File: config.mk
export PLATFORM = asap7
export DESIGN_NAME = ticket_vend_ctrl_flat
export DESIGN_NICKNAME = d
export VERILOG_FILES = /design/src/rtl/ticket_vend_ctrl_pkg.sv /design/src/rtl/ticket_vend_ctrl_if.sv /design/src/rtl/ticket_vend_ctrl_timer.sv /design/src/rtl/ticket_vend_ctrl.sv /design/src/flat_wrapper.sv
export SDC_FILE = /design/constraint.sdc
export NUM_CORES = 1
export LEC_CHECK = 0
export ABC_AREA = 1
export BUFFER_PORTS_ARGS = -buffer_cell BUFx4_ASAP7_75t_R
export CORE_UTILIZATION = 39
export CORNER = TC
export CTS_BUF_LIST = BUFx4_ASAP7_75t_R BUFx8_ASAP7_75t_R BUFx16f_ASAP7_75t_R
export DETAILED_ROUTE_END_ITERATION = 10
export PLACE_DENSITY = 0.69
export SLEW_MARGIN = 20
export SYNTH_ARGS = -nofsm -noshare
export SYNTH_HDL_FRONTEND = slang
export SYNTH_SLANG_ARGS = --single-unit
File: constraint.sdc
# times in ps, capacitances in fF
create_clock -name clk -period 730 [get_ports clk]
set_input_delay 146 -clock clk [delete_from_list [all_inputs] [get_ports clk]]
set_output_delay 146 -clock clk [all_outputs]
set_load 5 [all_outputs]
File: src/rtl/ticket_vend_ctrl_pkg.sv
// ticket_vend_ctrl_pkg
//   Shared definitions for the ticket vending controller: FSM state
//   encoding, coin values, ticket price table and the default idle
//   timeout in seconds.
package ticket_vend_ctrl_pkg;

  typedef enum logic [1:0] {
    ST_IDLE     = 2'b00,
    ST_PAY      = 2'b01,
    ST_DISPENSE = 2'b10,
    ST_REFUND   = 2'b11
  } state_e;

  localparam int unsigned TIMEOUT_S_DEF = 10;

  localparam logic [4:0] COIN1_VAL  = 5'd1;
  localparam logic [4:0] COIN5_VAL  = 5'd5;
  localparam logic [4:0] COIN10_VAL = 5'd10;

  // Ticket type -> price in yuan.
  function automatic logic [3:0] price_lut(input logic [1:0] sel);
    logic [3:0] p;
    case (sel)
      2'b00:   p = 4'd3;
      2'b01:   p = 4'd5;
      2'b10:   p = 4'd8;
      default: p = 4'd12;
    endcase
    return p;
  endfunction

endpackage

File: src/rtl/ticket_vend_ctrl_if.sv
// ticket_vend_ctrl_if
//   Bundles the vending controller's pulse inputs and registered
//   outputs.
//   master : drives sec_tick/start/sel_price/coins/cancel, observes outputs
//   slave  : the controller itself
interface ticket_vend_ctrl_if;
  logic       sec_tick;
  logic       start;
  logic [1:0] sel_price;
  logic       coin_1;
  logic       coin_5;
  logic       coin_10;
  logic       cancel;
  logic [4:0] paid;
  logic [3:0] price;
  logic [3:0] remain_s;
  logic       ticket_out;
  logic       change_out;
  logic [4:0] change_amt;
  logic [1:0] state;

  modport master (
    output sec_tick, start, sel_price, coin_1, coin_5, coin_10, cancel,
    input  paid, price, remain_s, ticket_out, change_out, change_amt, state
  );

  modport slave (
    input  sec_tick, start, sel_price, coin_1, coin_5, coin_10, cancel,
    output paid, price, remain_s, ticket_out, change_out, change_amt, state
  );
endinterface

File: src/rtl/ticket_vend_ctrl_timer.sv
// timeout_timer
//   Seconds countdown for the payment phase.
//   clk, rst_n : clock, synchronous active-low reset
//   load_i     : reload the count with TIMEOUT_S (wins over decrement)
//   en_i       : decrement allowed this cycle
//   tick_i     : one-second pulse
//   remain_o   : seconds left
//   zero_o     : this tick takes the count from 1 to 0 (combinational)
module timeout_timer #(
  parameter int unsigned TIMEOUT_S = 10
) (
  input  logic       clk,
  input  logic       rst_n,
  input  logic       load_i,
  input  logic       en_i,
  input  logic       tick_i,
  output logic [3:0] remain_o,
  output logic       zero_o
);

  logic [3:0] remain_q, remain_d;

  always_comb begin
    remain_d = remain_q;
    if (load_i)
      remain_d = TIMEOUT_S[3:0];
    else if (en_i && tick_i && remain_q != 4'd0)
      remain_d = remain_q - 4'd1;
  end

  always_ff @(posedge clk) begin
    if (!rst_n) remain_q <= 4'd0;
    else        remain_q <= remain_d;
  end

  assign remain_o = remain_q;
  // Depends only on the raw tick so the FSM can qualify it without a loop.
  assign zero_o   = tick_i && (remain_q == 4'd1);

endmodule

File: src/rtl/ticket_vend_ctrl.sv
// ticket_vend_ctrl
//   Ticket vending FSM: IDLE -> PAY -> DISPENSE/REFUND -> IDLE.
//   clk, rst_n : clock, synchronous active-low reset
//   bus        : slave side of ticket_vend_ctrl_if (pulse inputs, all
//                outputs registered)
module ticket_vend_ctrl
  import ticket_vend_ctrl_pkg::*;
#(
  parameter int unsigned TIMEOUT_S = TIMEOUT_S_DEF
) (
  input  logic                clk,
  input  logic                rst_n,
  ticket_vend_ctrl_if.slave   bus
);

  state_e     state_q, state_d;
  logic [4:0] paid_q, paid_d;
  logic [3:0] price_q, price_d;
  logic       ticket_q, ticket_d;
  logic       chg_out_q, chg_out_d;
  logic [4:0] chg_amt_q, chg_amt_d;

  logic       tmr_load, tmr_en, tmr_zero;
  logic [3:0] remain;
  logic [4:0] coin_val, paid_sum;

  timeout_timer #(.TIMEOUT_S(TIMEOUT_S)) u_timer (
    .clk      (clk),
    .rst_n    (rst_n),
    .load_i   (tmr_load),
    .en_i     (tmr_en),
    .tick_i   (bus.sec_tick),
    .remain_o (remain),
    .zero_o   (tmr_zero)
  );

  // Paid stays below price (<=11) while in PAY, so paid_sum <= 27 fits.
  assign coin_val = (bus.coin_1  ? COIN1_VAL  : 5'd0)
                  + (bus.coin_5  ? COIN5_VAL  : 5'd0)
                  + (bus.coin_10 ? COIN10_VAL : 5'd0);
  assign paid_sum = paid_q + coin_val;

  always_comb begin
    state_d   = state_q;
    paid_d    = paid_q;
    price_d   = price_q;
    ticket_d  = 1'b0;
    chg_out_d = 1'b0;
    chg_amt_d = chg_amt_q;
    tmr_load  = 1'b0;
    tmr_en    = 1'b0;
    case (state_q)
      ST_IDLE: begin
        if (bus.start) begin
          price_d  = price_lut(bus.sel_price);
          paid_d   = 5'd0;
          tmr_load = 1'b1;
          state_d  = ST_PAY;
        end
      end
      ST_PAY: begin
        // Precedence: cancel > price reached > coin reload > tick.
        if (bus.cancel) begin
          paid_d = paid_sum;
          if (paid_sum != 5'd0) begin
            state_d   = ST_REFUND;
            chg_out_d = 1'b1;
            chg_amt_d = paid_sum;
          end else begin
            state_d = ST_IDLE;
          end
        end else if (paid_sum >= {1'b0, price_q}) begin
          state_d   = ST_DISPENSE;
          paid_d    = paid_sum;
          ticket_d  = 1'b1;
          chg_amt_d = paid_sum - {1'b0, price_q};
          chg_out_d = (paid_sum > {1'b0, price_q});
        end else if (coin_val != 5'd0) begin
          paid_d   = paid_sum;
          tmr_load = 1'b1;
        end else if (bus.sec_tick) begin
          tmr_en = 1'b1;
          if (tmr_zero) begin
            if (paid_q != 5'd0) begin
              state_d   = ST_REFUND;
              chg_out_d = 1'b1;
              chg_amt_d = paid_q;
            end else begin
              state_d = ST_IDLE;
            end
          end
        end
      end
      // Pulses were raised on entry; just tidy up and return.
      ST_DISPENSE, ST_REFUND: begin
        paid_d  = 5'd0;
        state_d = ST_IDLE;
      end
      default: state_d = ST_IDLE;
    endcase
  end

  always_ff @(posedge clk) begin
    if (!rst_n) begin
      state_q   <= ST_IDLE;
      paid_q    <= 5'd0;
      price_q   <= 4'd0;
      ticket_q  <= 1'b0;
      chg_out_q <= 1'b0;
      chg_amt_q <= 5'd0;
    end else begin
      state_q   <= state_d;
      paid_q    <= paid_d;
      price_q   <= price_d;
      ticket_q  <= ticket_d;
      chg_out_q <= chg_out_d;
      chg_amt_q <= chg_amt_d;
    end
  end

  assign bus.paid       = paid_q;
  assign bus.price      = price_q;
  assign bus.remain_s   = remain;
  assign bus.ticket_out = ticket_q;
  assign bus.change_out = chg_out_q;
  assign bus.change_amt = chg_amt_q;
  assign bus.state      = state_q;

endmodule

File: src/flat_wrapper.sv
// flat-port wrapper written by rule: the top's interface ports become plain ports
module ticket_vend_ctrl_flat import ticket_vend_ctrl_pkg::*;
#(
  parameter int unsigned TIMEOUT_S = TIMEOUT_S_DEF
)
  (clk, rst_n, bus_sec_tick, bus_start, bus_sel_price, bus_coin_1, bus_coin_5, bus_coin_10, bus_cancel, bus_paid, bus_price, bus_remain_s, bus_ticket_out, bus_change_out, bus_change_amt, bus_state);
  ticket_vend_ctrl_if bus_i ();
  input  logic clk;
  input  logic rst_n;
  input wire logic [$bits(bus_i.sec_tick)-1:0] bus_sec_tick;
  input wire logic [$bits(bus_i.start)-1:0] bus_start;
  input wire logic [$bits(bus_i.sel_price)-1:0] bus_sel_price;
  input wire logic [$bits(bus_i.coin_1)-1:0] bus_coin_1;
  input wire logic [$bits(bus_i.coin_5)-1:0] bus_coin_5;
  input wire logic [$bits(bus_i.coin_10)-1:0] bus_coin_10;
  input wire logic [$bits(bus_i.cancel)-1:0] bus_cancel;
  output wire logic [$bits(bus_i.paid)-1:0] bus_paid;
  output wire logic [$bits(bus_i.price)-1:0] bus_price;
  output wire logic [$bits(bus_i.remain_s)-1:0] bus_remain_s;
  output wire logic [$bits(bus_i.ticket_out)-1:0] bus_ticket_out;
  output wire logic [$bits(bus_i.change_out)-1:0] bus_change_out;
  output wire logic [$bits(bus_i.change_amt)-1:0] bus_change_amt;
  output wire logic [$bits(bus_i.state)-1:0] bus_state;
  assign bus_i.sec_tick = bus_sec_tick;
  assign bus_i.start = bus_start;
  assign bus_i.sel_price = bus_sel_price;
  assign bus_i.coin_1 = bus_coin_1;
  assign bus_i.coin_5 = bus_coin_5;
  assign bus_i.coin_10 = bus_coin_10;
  assign bus_i.cancel = bus_cancel;
  assign bus_paid = bus_i.paid;
  assign bus_price = bus_i.price;
  assign bus_remain_s = bus_i.remain_s;
  assign bus_ticket_out = bus_i.ticket_out;
  assign bus_change_out = bus_i.change_out;
  assign bus_change_amt = bus_i.change_amt;
  assign bus_state = bus_i.state;
  ticket_vend_ctrl #(.TIMEOUT_S(TIMEOUT_S)) u_core (.clk(clk), .rst_n(rst_n), .bus(bus_i));
endmodule
# == After elaboration in Yosys (flattened, before gate mapping) ==
# Cells that the tools add are included.
# totals
reg_bits,22
output_inout_bits,22
wordCells,96
# op_classes
n_addsub,5
magnitude_cmp,2
eq_ne,13
muxes,45
bitwise_logic,2
n_reduce_logical,21
# op_table
cell,n
two-way mux 5 bit,11
two-way mux 1 bit,18
two-way mux 2 bit,8
adder 5 bit,3
one-hot mux 5 bit (3 select lines),1
nonzero test 5 bit,3
two-way mux 4 bit,3
one-hot mux 4 bit (3 select lines),1
nonzero test 3 bit,3
"inequality test 4 x 2 -> 1 bit, second input constant",2
"inequality test 4 x 3 -> 1 bit, second input constant",2
"== test 2 bit, second input constant",3
one-hot mux 2 bit (3 select lines),1
AND reduction 2 bit,3
AND reduction 6 bit,1
greater-or-equal comparator 5 x 4 -> 1 bit,1
greater-than comparator 5 x 4 -> 1 bit,1
subtractor 5 x 4 -> 5 bit,1
"== test 2 x 1 -> 1 bit, second input constant",2
"== test 4 x 1 -> 1 bit, second input constant",1
logical NOT 2 bit,2
AND reduction 4 bit,1
nonzero test 4 bit,1
OR reduction 2 bit,2
other kinds (10),13

# == Depth between registers and ports, before layout ==
# Gate-level depths: netlist of the first run.
# depth
ltp_word,12
mapped_depth,16
ltp_nobuf,15

# == Cells and area by module ==
# From an unflattened synthesis of the first run, not the netlist that was laid out.
# unflattened
cells_unflattened,244
hier_area_um2,28.066
# modules_own_cells
mod,n_inst,cells_per_inst,area_per_inst_um2,seq_area_each_um2
ticket_vend_ctrl,1,210,23.940,5.249
timeout_timer,1,34,4.126,1.166

# == Least setup slack after synthesis of the first run ==
# Ideal clock, no wire load.
# synth_timing
path_type,input to register
from,in bus_coin_5
to,reg u_core.chg_amt_q[0] (netlist: u_core.bus.change_amt[0])
setup_ps,20.8
t_arrival_ps,590.1
required_ps,709.2
setup_slack_ps,119.1
path_stages,13
n_path_buf,2
cell_sequence,BUFx6f NAND2x2 XOR2x2 FAx1 FAx1 FAx1 INVx1 NAND2x1 AOI21x1 BUFx2 OA21x2 AO22x1 AOI21x1
# synth_between
elab_chain_cells,7
# synth_rtl
item,line,source
start: declaration,flat_wrapper.sv:14,input wire logic [$bits(bus_i.coin_5)-1:0] bus_coin_5;
two-way mux 3 bit *,ticket_vend_ctrl.sv:39,+ (bus.coin_5 ? COIN5_VAL : 5'd0)
adder 5 bit *,ticket_vend_ctrl.sv:39,
adder 5 bit *,ticket_vend_ctrl.sv:40,+ (bus.coin_10 ? COIN10_VAL : 5'd0);
adder 5 bit,ticket_vend_ctrl.sv:41,assign paid_sum = paid_q + coin_val;
greater-or-equal comparator 5 x 4 -> 1 bit (tied with other cells),ticket_vend_ctrl.sv:72,"end else if (paid_sum >= {1'b0, price_q}) begin"
inequality test 3 x 2 -> 1 bit (no source line) (tied with other cells),--,
AND reduction 6 bit (no source line) or two-way mux 5 bit (tied branches),--,
end signal: assignment,ticket_vend_ctrl.sv:117,chg_amt_q <= chg_amt_d;
end: declaration,ticket_vend_ctrl.sv:21,"logic [4:0] chg_amt_q, chg_amt_d;"
# Mark *: on every way between the ends. The rest lies on a longest branch, timed or not. The select of a mux whose other input is x is not followed.
# A chain may end at the register's enable or synchronous reset.

# == Worst setup path in the final report of the first run ==
# layout_timing
from,in bus_coin_5
to,reg u_core.u_timer.remain_q[1] (netlist: u_core.u_timer.remain_o[1])
# layout_between
elab_chain_cells,11
# layout_rtl
item,line,source
two-way mux 3 bit *,ticket_vend_ctrl.sv:39,
adder 5 bit *,ticket_vend_ctrl.sv:39,
adder 5 bit *,ticket_vend_ctrl.sv:40,
adder 5 bit or nonzero test 5 bit (tied branches),"ticket_vend_ctrl.sv:41, ticket_vend_ctrl.sv:78",
greater-or-equal comparator 5 x 4 -> 1 bit or two-way mux 1 bit (tied branches),"ticket_vend_ctrl.sv:72, ticket_vend_ctrl.sv:78",
two-way mux 1 bit,ticket_vend_ctrl.sv:72,
two-way mux 1 bit,ticket_vend_ctrl.sv:63,if (bus.cancel) begin
two-way mux 1 bit,ticket_vend_ctrl.sv:52,case (state_q)
logical AND 1 bit (2 in series),ticket_vend_ctrl_timer.sv:27,else if (en_i && tick_i && remain_q != 4'd0)
nonzero test 2 bit (no source line),--,
end signal: assignment,ticket_vend_ctrl_timer.sv:33,else remain_q <= remain_d;
end: declaration,ticket_vend_ctrl_timer.sv:21,"logic [3:0] remain_q, remain_d;"
# Mark *: on every way between the ends. The rest lies on a longest branch, timed or not.

==> summary.txt, run 1 <==
Power
  • Power Density: 5110 nW/um2
  • Net Sw Frac: 41.6%
  • Sequential Power Share: slightly above 30%
  • Sw Pwr: between 60 and 70 uW
  • P_int: 90.8 uW
  • Leakage power: ~0.025 uW
  • Final total power: about 160 uW
  • Clock power share: between 10% and 20%
  • Maximum vdd drop: 1260 uV
  • Combinational power share: about 55%

Worst setup path
  • Max incr delay on CP: 137 ps
  • Worst EP required: 778 ps
  • Crit Path Max Fanout: 11
  • Crit-path cells: BUFx4 > NAND2x2 > XOR2x2 > FAx1 > FAx1 > FAx1 > INVx1 > NAND2x1 > AOI21x1 > NAND3x1 > NOR3x1 > AOI21x1 > AOI21x1
  • WS Path Type: in2reg
  • Critical Path Start Type: primary input
  • Slowest CP cell: FAx1
  • CP arrival: slightly below 700 ps
  • Endpoint class of the critical path: flip-flop

Clock tree
  • CTS tree: built
  • # hold bufs at CTS: 0
  • Post-CTS Setup Bufs: 0
  • Worst skew pair latency: roughly 53 ps
  • Clk pin slew, worst setup/hold paths: between 20 and 25 ps
  • Resize count post-CTS: 0
  • Clk sinks: 22
  • H-tree levels: 1
  • TritonCTS buffer count: 3
  • CTS Root Cell: BUFx4
  • Clock Path Buffers: 2

Synth
  • Synthesized flop and latch total: 22
  • Ys async rst share: 0%
  • Cell Area, Synth: 25.9 um2
  • Ys flop type: DFFHQNx1
  • Mapped Nets: 235
  • Synth Warn #: 1
  • Register area share after synthesis: 24.8%
  • Syn_area_per_cell: about 0.12 um2
  • Area contributors post-synth: DFFHQNx1, AOI21x1, INVx1
  • Mapped Cells: 220
  • Leading area contributor after synthesis: DFFHQNx1
  • Synth top area share: approximately 25%
  • Cell variety after synth: 31

Layout
  • Share of layout cells above drive strength 1: between 30% and 40%
  • Finished layout cell area: approximately 30 um2
  • Net count, final: about 260
  • Layout area overhead: 17.6%
  • Antenna Cells: 0

STA
  • FMAX: about 1600 MHz
  • Min Clock Period, post-route: 628 ps
  • Fin Setup TNS: 0 ps
  • Period utilization: 86.1%
  • Final setup margin: 102 ps
  • Slew margin rel.: around half
  • Final setup fails: 0
  • Least-Margin Pin Slew: between 150 and 200 ps
  • Skew final: between 2 and 3 ps
  • RSZ-0062 raised after global routing: false
  • Slew Viols, Final: 0
  • Final hold vios: 0

Die
  • Die Footprint: about 100 um2
  • DIE WIDTH: ~10 um
  • Io pins: 32
  • Row Count: 29
  • Initial Utilization: roughly two fifths
  • Core Area: 63.4 um2
  • DIE HEIGHT: 10.1 um

Placed design
  • Pre-CTS setup slack: about 54 ps
  • Placed cell areas: 30.0 um2
  • Placer Congestion: roughly 0.5
  • PortBufs: 31
  • Hpwl dp: between 300 and 400 um

Routing
  • Initial DRC Count: 13
  • # DRC: 0
  • Via count: 1774
  • Drt total wl: approximately 450 um
  • First-pass DRT Iterations: 2
  • WL/cell: between 1 and 1.5 um
  • Antenna-violating nets left: 0
  • Vias per inst: between 5 and 6

Global routing
  • Largest net degree at the start of global routing: 13
  • Gr usage total: under 10%
  • Global-route wire length before repair: 764 um
  • Total congestion overflow: 0
  • Vias in the first global route: 1702

Run status
  • Status: completed

Job
  • Max-cap violations: 0

Hold path
  • Worst min-delay path class: reg2reg
path summary, 6_finish.rpt:
| check | endpoint | from | slack [ps] | cells past startpoint |
|---|---|---|---|---|
| setup / recovery | u_core.u_timer.remain_o[1] | bus_coin_5 | 102 | 13 |
| hold / removal | u_core.bus.change_amt[0] | u_core.bus.change_amt[0] | 66 | 3 |
| setup reg to reg | u_core.u_timer.remain_o[1] | u_core.bus.paid[0] | 176 | 12 |
| hold reg to reg | u_core.bus.change_amt[0] | u_core.bus.change_amt[0] | 66 | 3 |
critical path, delay by kind of cell:
kind | cells | cell delay, ps
AO/OA/AOI/OAI | 3 | 73
XOR/XNOR | 1 | 33
AND/OR/NAND/NOR | 4 | 114
adder cells (fa/ha/maj) | 3 | 245
buffers and inverters | 2 | 61
cell type report:
| class | instances | area, um2 |
|---|---|---|
| fillers | 343 | 33.0 |
| multi-input cells | 146 | 16.6 |
| flip-flops and latches | 22 | 6.42 |
| repair buffers | 31 | 3.16 |
| inverters | 45 | 2.07 |
| well taps | 58 | 1.69 |
| clock buffers | 4 | 0.481 |
power by group through the flow:
stage                     sequential [uW]  clock [uW]  combinational (uW)
after floorplan                      48.5           0                72.4
after global placement               49.1           0                84.9
after detailed placement             49.1           0                85.3
after CTS                            47.5        23.2                85.5
after global routing                 47.8        24.3                89.1
final                                47.5        23.1                85.0
synth_stat cells (3+ instances only):
cell,instances
NAND3x1,4
AND3x1,10
AND2x2,4
INVx2,5
AO21x1,14
FAx1,5
INVx1,39
OAI21x1,13
OA21x2,11
BUFx6f,3
DFFHQNx1,22
XOR2x2,6
NAND2x2,3
AOI21x1,22
OR3x1,3
NOR2x1,18
NOR2x2,6
NAND2x1,15
logic make-up after synthesis:
logic type	Yosys count	synth area share [%]
adders and majority gates	5	3.94
xor gates and xnor gates	8	4.95
buffers and inverters	52	11.0
and+or+nand+nor	68	27.7
AOI/OAI and AO/OA	65	27.6
DFF	22	24.8
per-stage QoR:
stage / hold WS, ps / util [%] / cells
6_report: 66.0 / 48.0 / 306
3_5_place_dp: 67.0 / 47.3 / 302
3_3_place_gp: 66.4 / 47.3 / 302
5_1_grt: 69.9 / 48.0 / 306
2_1_floorplan: 70.4 / - / 220
4_1_cts: 66.9 / 48.0 / 306
flip-flops by register name (all words and copies together) (netlist names):
register / count
u_core.bus.price: 4
u_core.bus.change_out: 1
u_core.u_timer.remain_o: 4
u_core.bus.ticket_out: 1
u_core.bus.state: 2
u_core.bus.paid: 5
u_core.bus.change_amt: 5
placed cells by master (no fill, tap or decap):
cell type and instances:
AOI21x1 22, AND3x1 10, NOR2x1 18, INVx2 5, XOR2x2 6, NAND2x1 15, OR3x1 3, OA21x2 11
AO21x2 1, AND5x1 2, BUFx4 34, DFFHQNx1 22, XNOR2x2 2, NAND2x2 3, BUFx8 1, INVx1 39
NOR3x2 1, OA211x2 1, NOR2x2 6, AOI221x1 1, AND2x2 4, NAND3x1 4, OAI21x1 13, INVx3 1
AO22x1 1, FAx1 5, AOI211x1 1, AO21x1 14, NOR3x1 2
metal layers:
layer	vias to the layer above	global-route usage [%]	wire length, um
M1	748	-	-
M2	939	14.0	194
M3	73	11.0	205
M4	14	1.91	37
M5	0	1.39	10
M6	0	0	0
M7	-	0	0
(Power assumes the default switching activity.)
==> run 2: changes to the inputs <==
- ABC_AREA: 1 -> not set
- PLACE_DENSITY: 0.69 -> 0.71
- clock period: 730 -> 550 ps (I/O delays scaled with it)
==> summary.txt, run 2 <==
Clock tree
  • Worst skew pair latency: roughly 53 ps
  • Clock Path Buffers: 2
  • Resize count post-CTS: 0
  • Clk sinks: 22
  • CTS tree: built
  • Clk pin slew, worst setup/hold paths: 25 ps
  • TritonCTS buffer count: 3
  • CTS Root Cell: BUFx4
  • # hold bufs at CTS: 0
  • Post-CTS Setup Bufs: 0
  • H-tree levels: 1

STA
  • Least-Margin Pin Slew: between 90 and 100 ps
  • Slew Viols, Final: 0
  • Min Clock Period, post-route: 485 ps
  • FMAX: around 2100 MHz
  • Fin Setup TNS: 0 ps
  • RSZ-0062 raised after global routing: false
  • Final hold vios: 0
  • Period utilization: about 90%
  • Slew margin rel.: about 70%
  • Skew final: 2.89 ps
  • Final setup fails: 0

Global routing
  • Largest net degree at the start of global routing: 23
  • M2 Use GR: between 10% and 20%
  • Global-route wire length before repair: between 800 and 900 um
  • Grt M3 use: between 10% and 20%
  • Vias in the first global route: roughly 1800
  • M4 Use GR: around 1.5%
  • GR peak layer: M2
  • Gr usage total: 6.41%
  • Total congestion overflow: 0

Worst setup path
  • CP arrival: roughly 540 ps
  • Worst EP required: 602 ps
  • Delay-heaviest family, CP: adder cells
  • CP dominant cell by count: FAx1
  • Max incr delay on CP: around 57 ps
  • Buf+Inv Stages, Crit Path: 3
  • Slowest CP cell: OA211x2
  • Crit Path Max Fanout: 9
  • Crit-path cells: BUFx4 > XNOR2x2 > OR2x2 > FAx1 > FAx1 > BUFx3 > FAx1 > INVx1 > MAJx2 > OA211x2 > OA211x2 > AO21x2
  • WS Path Type: in2reg
  • FF-to-FF setup slack: between 100 and 150 ps
  • Critical Path Start Type: primary input
  • Endpoint class of the critical path: flip-flop

Synth
  • Ys flop type: DFFHQNx1
  • Synth top area share: about a quarter
  • Cell Area, Synth: around 26 um2
  • Cell variety after synth: 37
  • Leading area contributor after synthesis: DFFHQNx1
  • Register area share after synthesis: between 20% and 30%
  • Ys async rst share: 0%
  • Synth Warn #: 1
  • Synthesized flop and latch total: 22
  • Area contributors post-synth: DFFHQNx1, XNOR2x2, OA211x2
  • Mapped Cells: 210
  • Mapped Nets: 225
  • Syn_area_per_cell: between 0.1 and 0.15 um2
  • Top cells by count, synth: INVx1, DFFHQNx1, AND3x1
  • Top-count cell post-synth: INVx1

Die
  • DIE HEIGHT: ~10 um
  • Row Count: 29
  • Io pins: 32
  • Initial Utilization: approximately 41%
  • DIE WIDTH: around 10 um
  • Die Footprint: just over 100 um2
  • Core Area: roughly 63 um2

Routing
  • # DRC: 0
  • Via count: ~2000
  • Drt total wl: around 520 um
  • First-pass DRT Iterations: 2
  • Initial DRC Count: 52
  • WL/cell: 1.75 um
  • Antenna-violating nets left: 0
  • Vias per inst: 6.58

Run status
  • Status: completed

Job
  • Max-cap violations: 0

Power
  • Power Density: approximately 5300 nW/um2
  • Leakage power: around 0.028 uW
  • Maximum vdd drop: approximately 1300 uV

Layout
  • Layout area overhead: 18.0%
  • Net count, final: 255
  • Share of layout cells above drive strength 1: around 44%
  • Finished layout cell area: ~31 um2
  • Multi-input gate area: approximately 17 um2
  • Filler cells: between 300 and 400
  • Commonest non-fill, non-tap cells in the layout: BUFx4, INVx1, DFFHQNx1
  • Leading cell type in the layout, fill and taps excluded: BUFx4
  • Antenna Cells: 0
  • Register area: ~6.4 um2

Placed design
  • PortBufs: 31
  • Placed cell areas: about 30 um2
  • Placer Congestion: roughly 0.52
  • Hpwl dp: 417 um

Hold path
  • Worst min-delay path class: reg2reg
-- run 2: through the flow --
stage / hold WS (ps) / power, uW / util (%) / worst slack (ps) / instances
4_1_cts: 70.1 / 165 / 48.5 / 67.3 / 297
3_5_place_dp: 70.1 / 134 / 47.7 / 9.29 / 293
6_report: 69.8 / 164 / 48.5 / 65.5 / 297
3_3_place_gp: 70.0 / 134 / 47.7 / 14.0 / 293
5_1_grt: 72.1 / 169 / 48.5 / 53.2 / 297
2_1_floorplan: 66.5 / 120 / - / -23.5 / 210
-- run 2: metal layers --
metal / wire (um) / share of wire (%) / vias to the layer above
M6: 0 / 0 / 0
M5: 18 / 3.5 / 0
M4: 40 / 7.7 / 17
M1: - / - / 784
M2: 209 / 40 / 1054
M3: 253 / 49 / 99
M7: 0 / 0 / -
-- run 2: area by class of cell --
| type | count | share of cell area, % |
|---|---|---|
| Tap cell | 58 | 5.50 |
| Multi-Input combinational cell | 145 | 55.9 |
| Inverter | 34 | 4.98 |
| Clock buffer | 4 | 1.57 |
| Sequential cell | 22 | 20.9 |
| Timing Repair Buffer | 34 | 11.1 |
-- run 2: kinds of logic after synthesis --
kind of cell / share of synthesized area, %
DFF: 24.6
buffers and inverters: 9.40
xor gates and xnor gates: 7.39
adders and majority gates: 4.92
and+or+nand+nor: 26.4
AOI/OAI and AO/OA: 27.3
-- run 2: final timing paths --
| path | startpoint | end | cells past startpoint |
|---|---|---|---|
| worst min register to register | u_core.bus.change_amt[4] | u_core.bus.change_amt[4] | 2 |
| worst max register to register | u_core.bus.paid[0] | u_core.bus.change_amt[0] | 11 |
| worst max-delay path | bus_coin_5 | u_core.bus.change_amt[0] | 12 |
| worst min-delay path | u_core.bus.change_amt[4] | u_core.bus.change_amt[4] | 2 |
-- run 2: report_power, final --
part,leakage [uW],internal [uW],switching [uW]
Clock,0.000597,16.0,15.4
Sequential,0.00490,54.1,3.31
Combinational,0.0222,34.0,41.0
Total,0.0277,104,59.7
-- run 2: worst reg2reg max path: cells and delay by family (launching register included) --
| kind | cells | stage delay [ps] |
|---|---|---|
| buffers and inverters | 3 | 63 |
| AND/OR/NAND/NOR | 1 | 31 |
| flip-flops | 1 | 66 |
| AO/OA/AOI/OAI | 3 | 124 |
| adder cells (fa/ha/maj) | 4 | 151 |
==> run 3: changes to the inputs <==
- CORE_UTILIZATION: 39 -> 35
- GPL_TIMING_DRIVEN: not set -> 1
- PLACE_DENSITY: 0.71 -> 0.66
- RECOVER_POWER: not set -> 100
==> summary.txt, run 3 (same netlist as run 2, synthesis figures left out) <==
Worst setup path
  • Buf+Inv Stages, Crit Path: 3
  • WS Path Type: in2reg
  • R2R depth: 10
  • Crit-path cells: BUFx4 > XNOR2x2 > OR2x2 > FAx1 > FAx1 > BUFx3 > FAx1 > INVx1 > MAJx2 > OA211x2 > OA211x2 > AO21x2
  • RR Startpoint: u_core.bus.paid[0]
  • FF-to-FF setup slack: 112 ps
  • CP arrival: approximately 540 ps
  • Reg-to-Reg End: u_core.bus.change_amt[0]
  • CP dominant cell by count: FAx1
  • Delay-heaviest family, CP: adder cells
  • Slowest CP cell: OA211x2
  • Critical Path Stages: 12
  • Crit Path Max Fanout: 9
  • Max incr delay on CP: about 57 ps
  • Critical Path Start Type: primary input
  • Worst EP required: 602 ps
  • Endpoint class of the critical path: flip-flop

Placed design
  • Placed cell areas: 30.4 um2
  • Placer Congestion: 0.552
  • PortBufs: 31
  • Hpwl dp: roughly 430 um

Hold path
  • Min-Delay Endpoint: u_core.bus.change_amt[4]
  • Min-delay src: u_core.bus.change_amt[4]
  • Hold path depth: 2
  • Worst min-delay path class: reg2reg

Routing
  • # DRC: 0
  • Drt total wl: around 530 um
  • Antenna-violating nets left: 0
  • WL/cell: about 1.8 um
  • Vias per inst: ~6.4
  • Initial DRC Count: 28
  • Via count: just under 2000
  • First-pass DRT Iterations: 2

Clock tree
  • Resize count post-CTS: 0
  • CTS tree: built
  • TritonCTS buffer count: 3
  • Clk pin slew, worst setup/hold paths: between 20 and 30 ps
  • H-tree levels: 1
  • Clock Path Buffers: 2
  • Worst skew pair latency: roughly 54 ps
  • # hold bufs at CTS: 0
  • Clk sinks: 22
  • CTS Root Cell: BUFx4
  • Post-CTS Setup Bufs: 0

Power
  • Power Density: just over 5000 nW/um2
  • Leakage power: 0.0276 uW
  • Final total power: between 150 and 200 uW
  • Maximum vdd drop: roughly 1600 uV

Die
  • Core Area: between 70 and 80 um2
  • Io pins: 32
  • DIE WIDTH: roughly 11 um
  • Initial Utilization: roughly 36%
  • Row Count: 31
  • DIE HEIGHT: ~11 um
  • Die Footprint: 113 um2

STA
  • Skew final: approximately 2.8 ps
  • Slew Viols, Final: 0
  • FMAX: ~2100 MHz
  • Min Clock Period, post-route: ~490 ps
  • Hold_ws: roughly 69 ps
  • Final setup fails: 0
  • Final hold vios: 0
  • Period utilization: between 80% and 90%
  • Slew margin rel.: between 60% and 70%
  • RSZ-0062 raised after global routing: false
  • Fin Setup TNS: 0 ps
  • Least-Margin Pin Slew: ~97 ps

Global routing
  • Largest net degree at the start of global routing: 23
  • Global-route wire length before repair: 860 um
  • Total congestion overflow: 0
  • Gr usage total: roughly 5.9%
  • Vias in the first global route: ~1800

Job
  • Max-cap violations: 0

Layout
  • Finished layout cell area: between 30 and 40 um2
  • Net count, final: between 200 and 300
  • Share of layout cells above drive strength 1: 44.4%
  • Commonest non-fill, non-tap cells in the layout: BUFx4, INVx1, DFFHQNx1
  • Antenna Cells: 0
  • Leading cell type in the layout, fill and taps excluded: BUFx4
  • Filler cells: ~370
  • Final Util: between 40% and 50%
  • Layout area overhead: 18.0%

Run status
  • Status: completed
## run 3: cell count changes in the layout (fill, tap and decap cells not counted), sizes merged
cell / before / now
BUF: 38 / 37
INV: 34 / 35
## run 3: cell type report
class / count / area (um2) / area share (%)
clock buffer: 3 / 0.306 / 0.996
clock inverter: 1 / 0.0729 / 0.237
inverter: 34 / 1.53 / 4.98
multi-input combinational: 145 / 17.2 / 55.9
sequential: 22 / 6.42 / 20.9
tap: 62 / 1.81 / 5.88
timing repair buffer: 34 / 3.43 / 11.1
## run 3: per-layer routing
metal / GRT usage (%) / vias up / wire length [um] / part of all wire, %
M6: 0 / 0 / 0 / 0
M5: 1.59 / 0 / 14 / 2.6
M4: 2.00 / 15 / 41 / 7.7
M7: 0 / - / 0 / 0
M1: - / 784 / - / -
M3: 11.9 / 101 / 260 / 49
M2: 13.2 / 1024 / 213 / 40
## run 3: power by group
group / switching [uW] / internal (uW) / leakage, uW
sequential: 3.27 / 54.1 / 0.00490
clock: 15.6 / 10.7 / 0.000435
combinational: 41.1 / 34.0 / 0.0222
total: 59.9 / 98.8 / 0.0276
## run 3: how the worst max path moves through the flow
stage | startpoint | endpoint
floorplan | bus_coin_5 | u_core.bus.change_amt[0]
global placement | bus_coin_5 | u_core.bus.change_amt[0]
detailed placement | bus_coin_5 | u_core.bus.change_amt[0]
CTS | bus_coin_5 | u_core.bus.change_amt[0]
global route | bus_coin_5 | u_core.bus.change_amt[0]
finish | bus_coin_5 | u_core.bus.change_amt[0]
## run 3: through the flow
step / std cells / setup slack [ps]
floorplan: 210 / -23.5
global placement: 297 / 13.1
detailed placement: 297 / 7.80
CTS: 301 / 65.5
global route: 301 / 50.6
finish: 301 / 62.2
## run 3: worst min-delay path: cells and delay by family (launching register included)
family | cells | cell delay [ps]
flops | 1 | 55
compound gates | 2 | 30
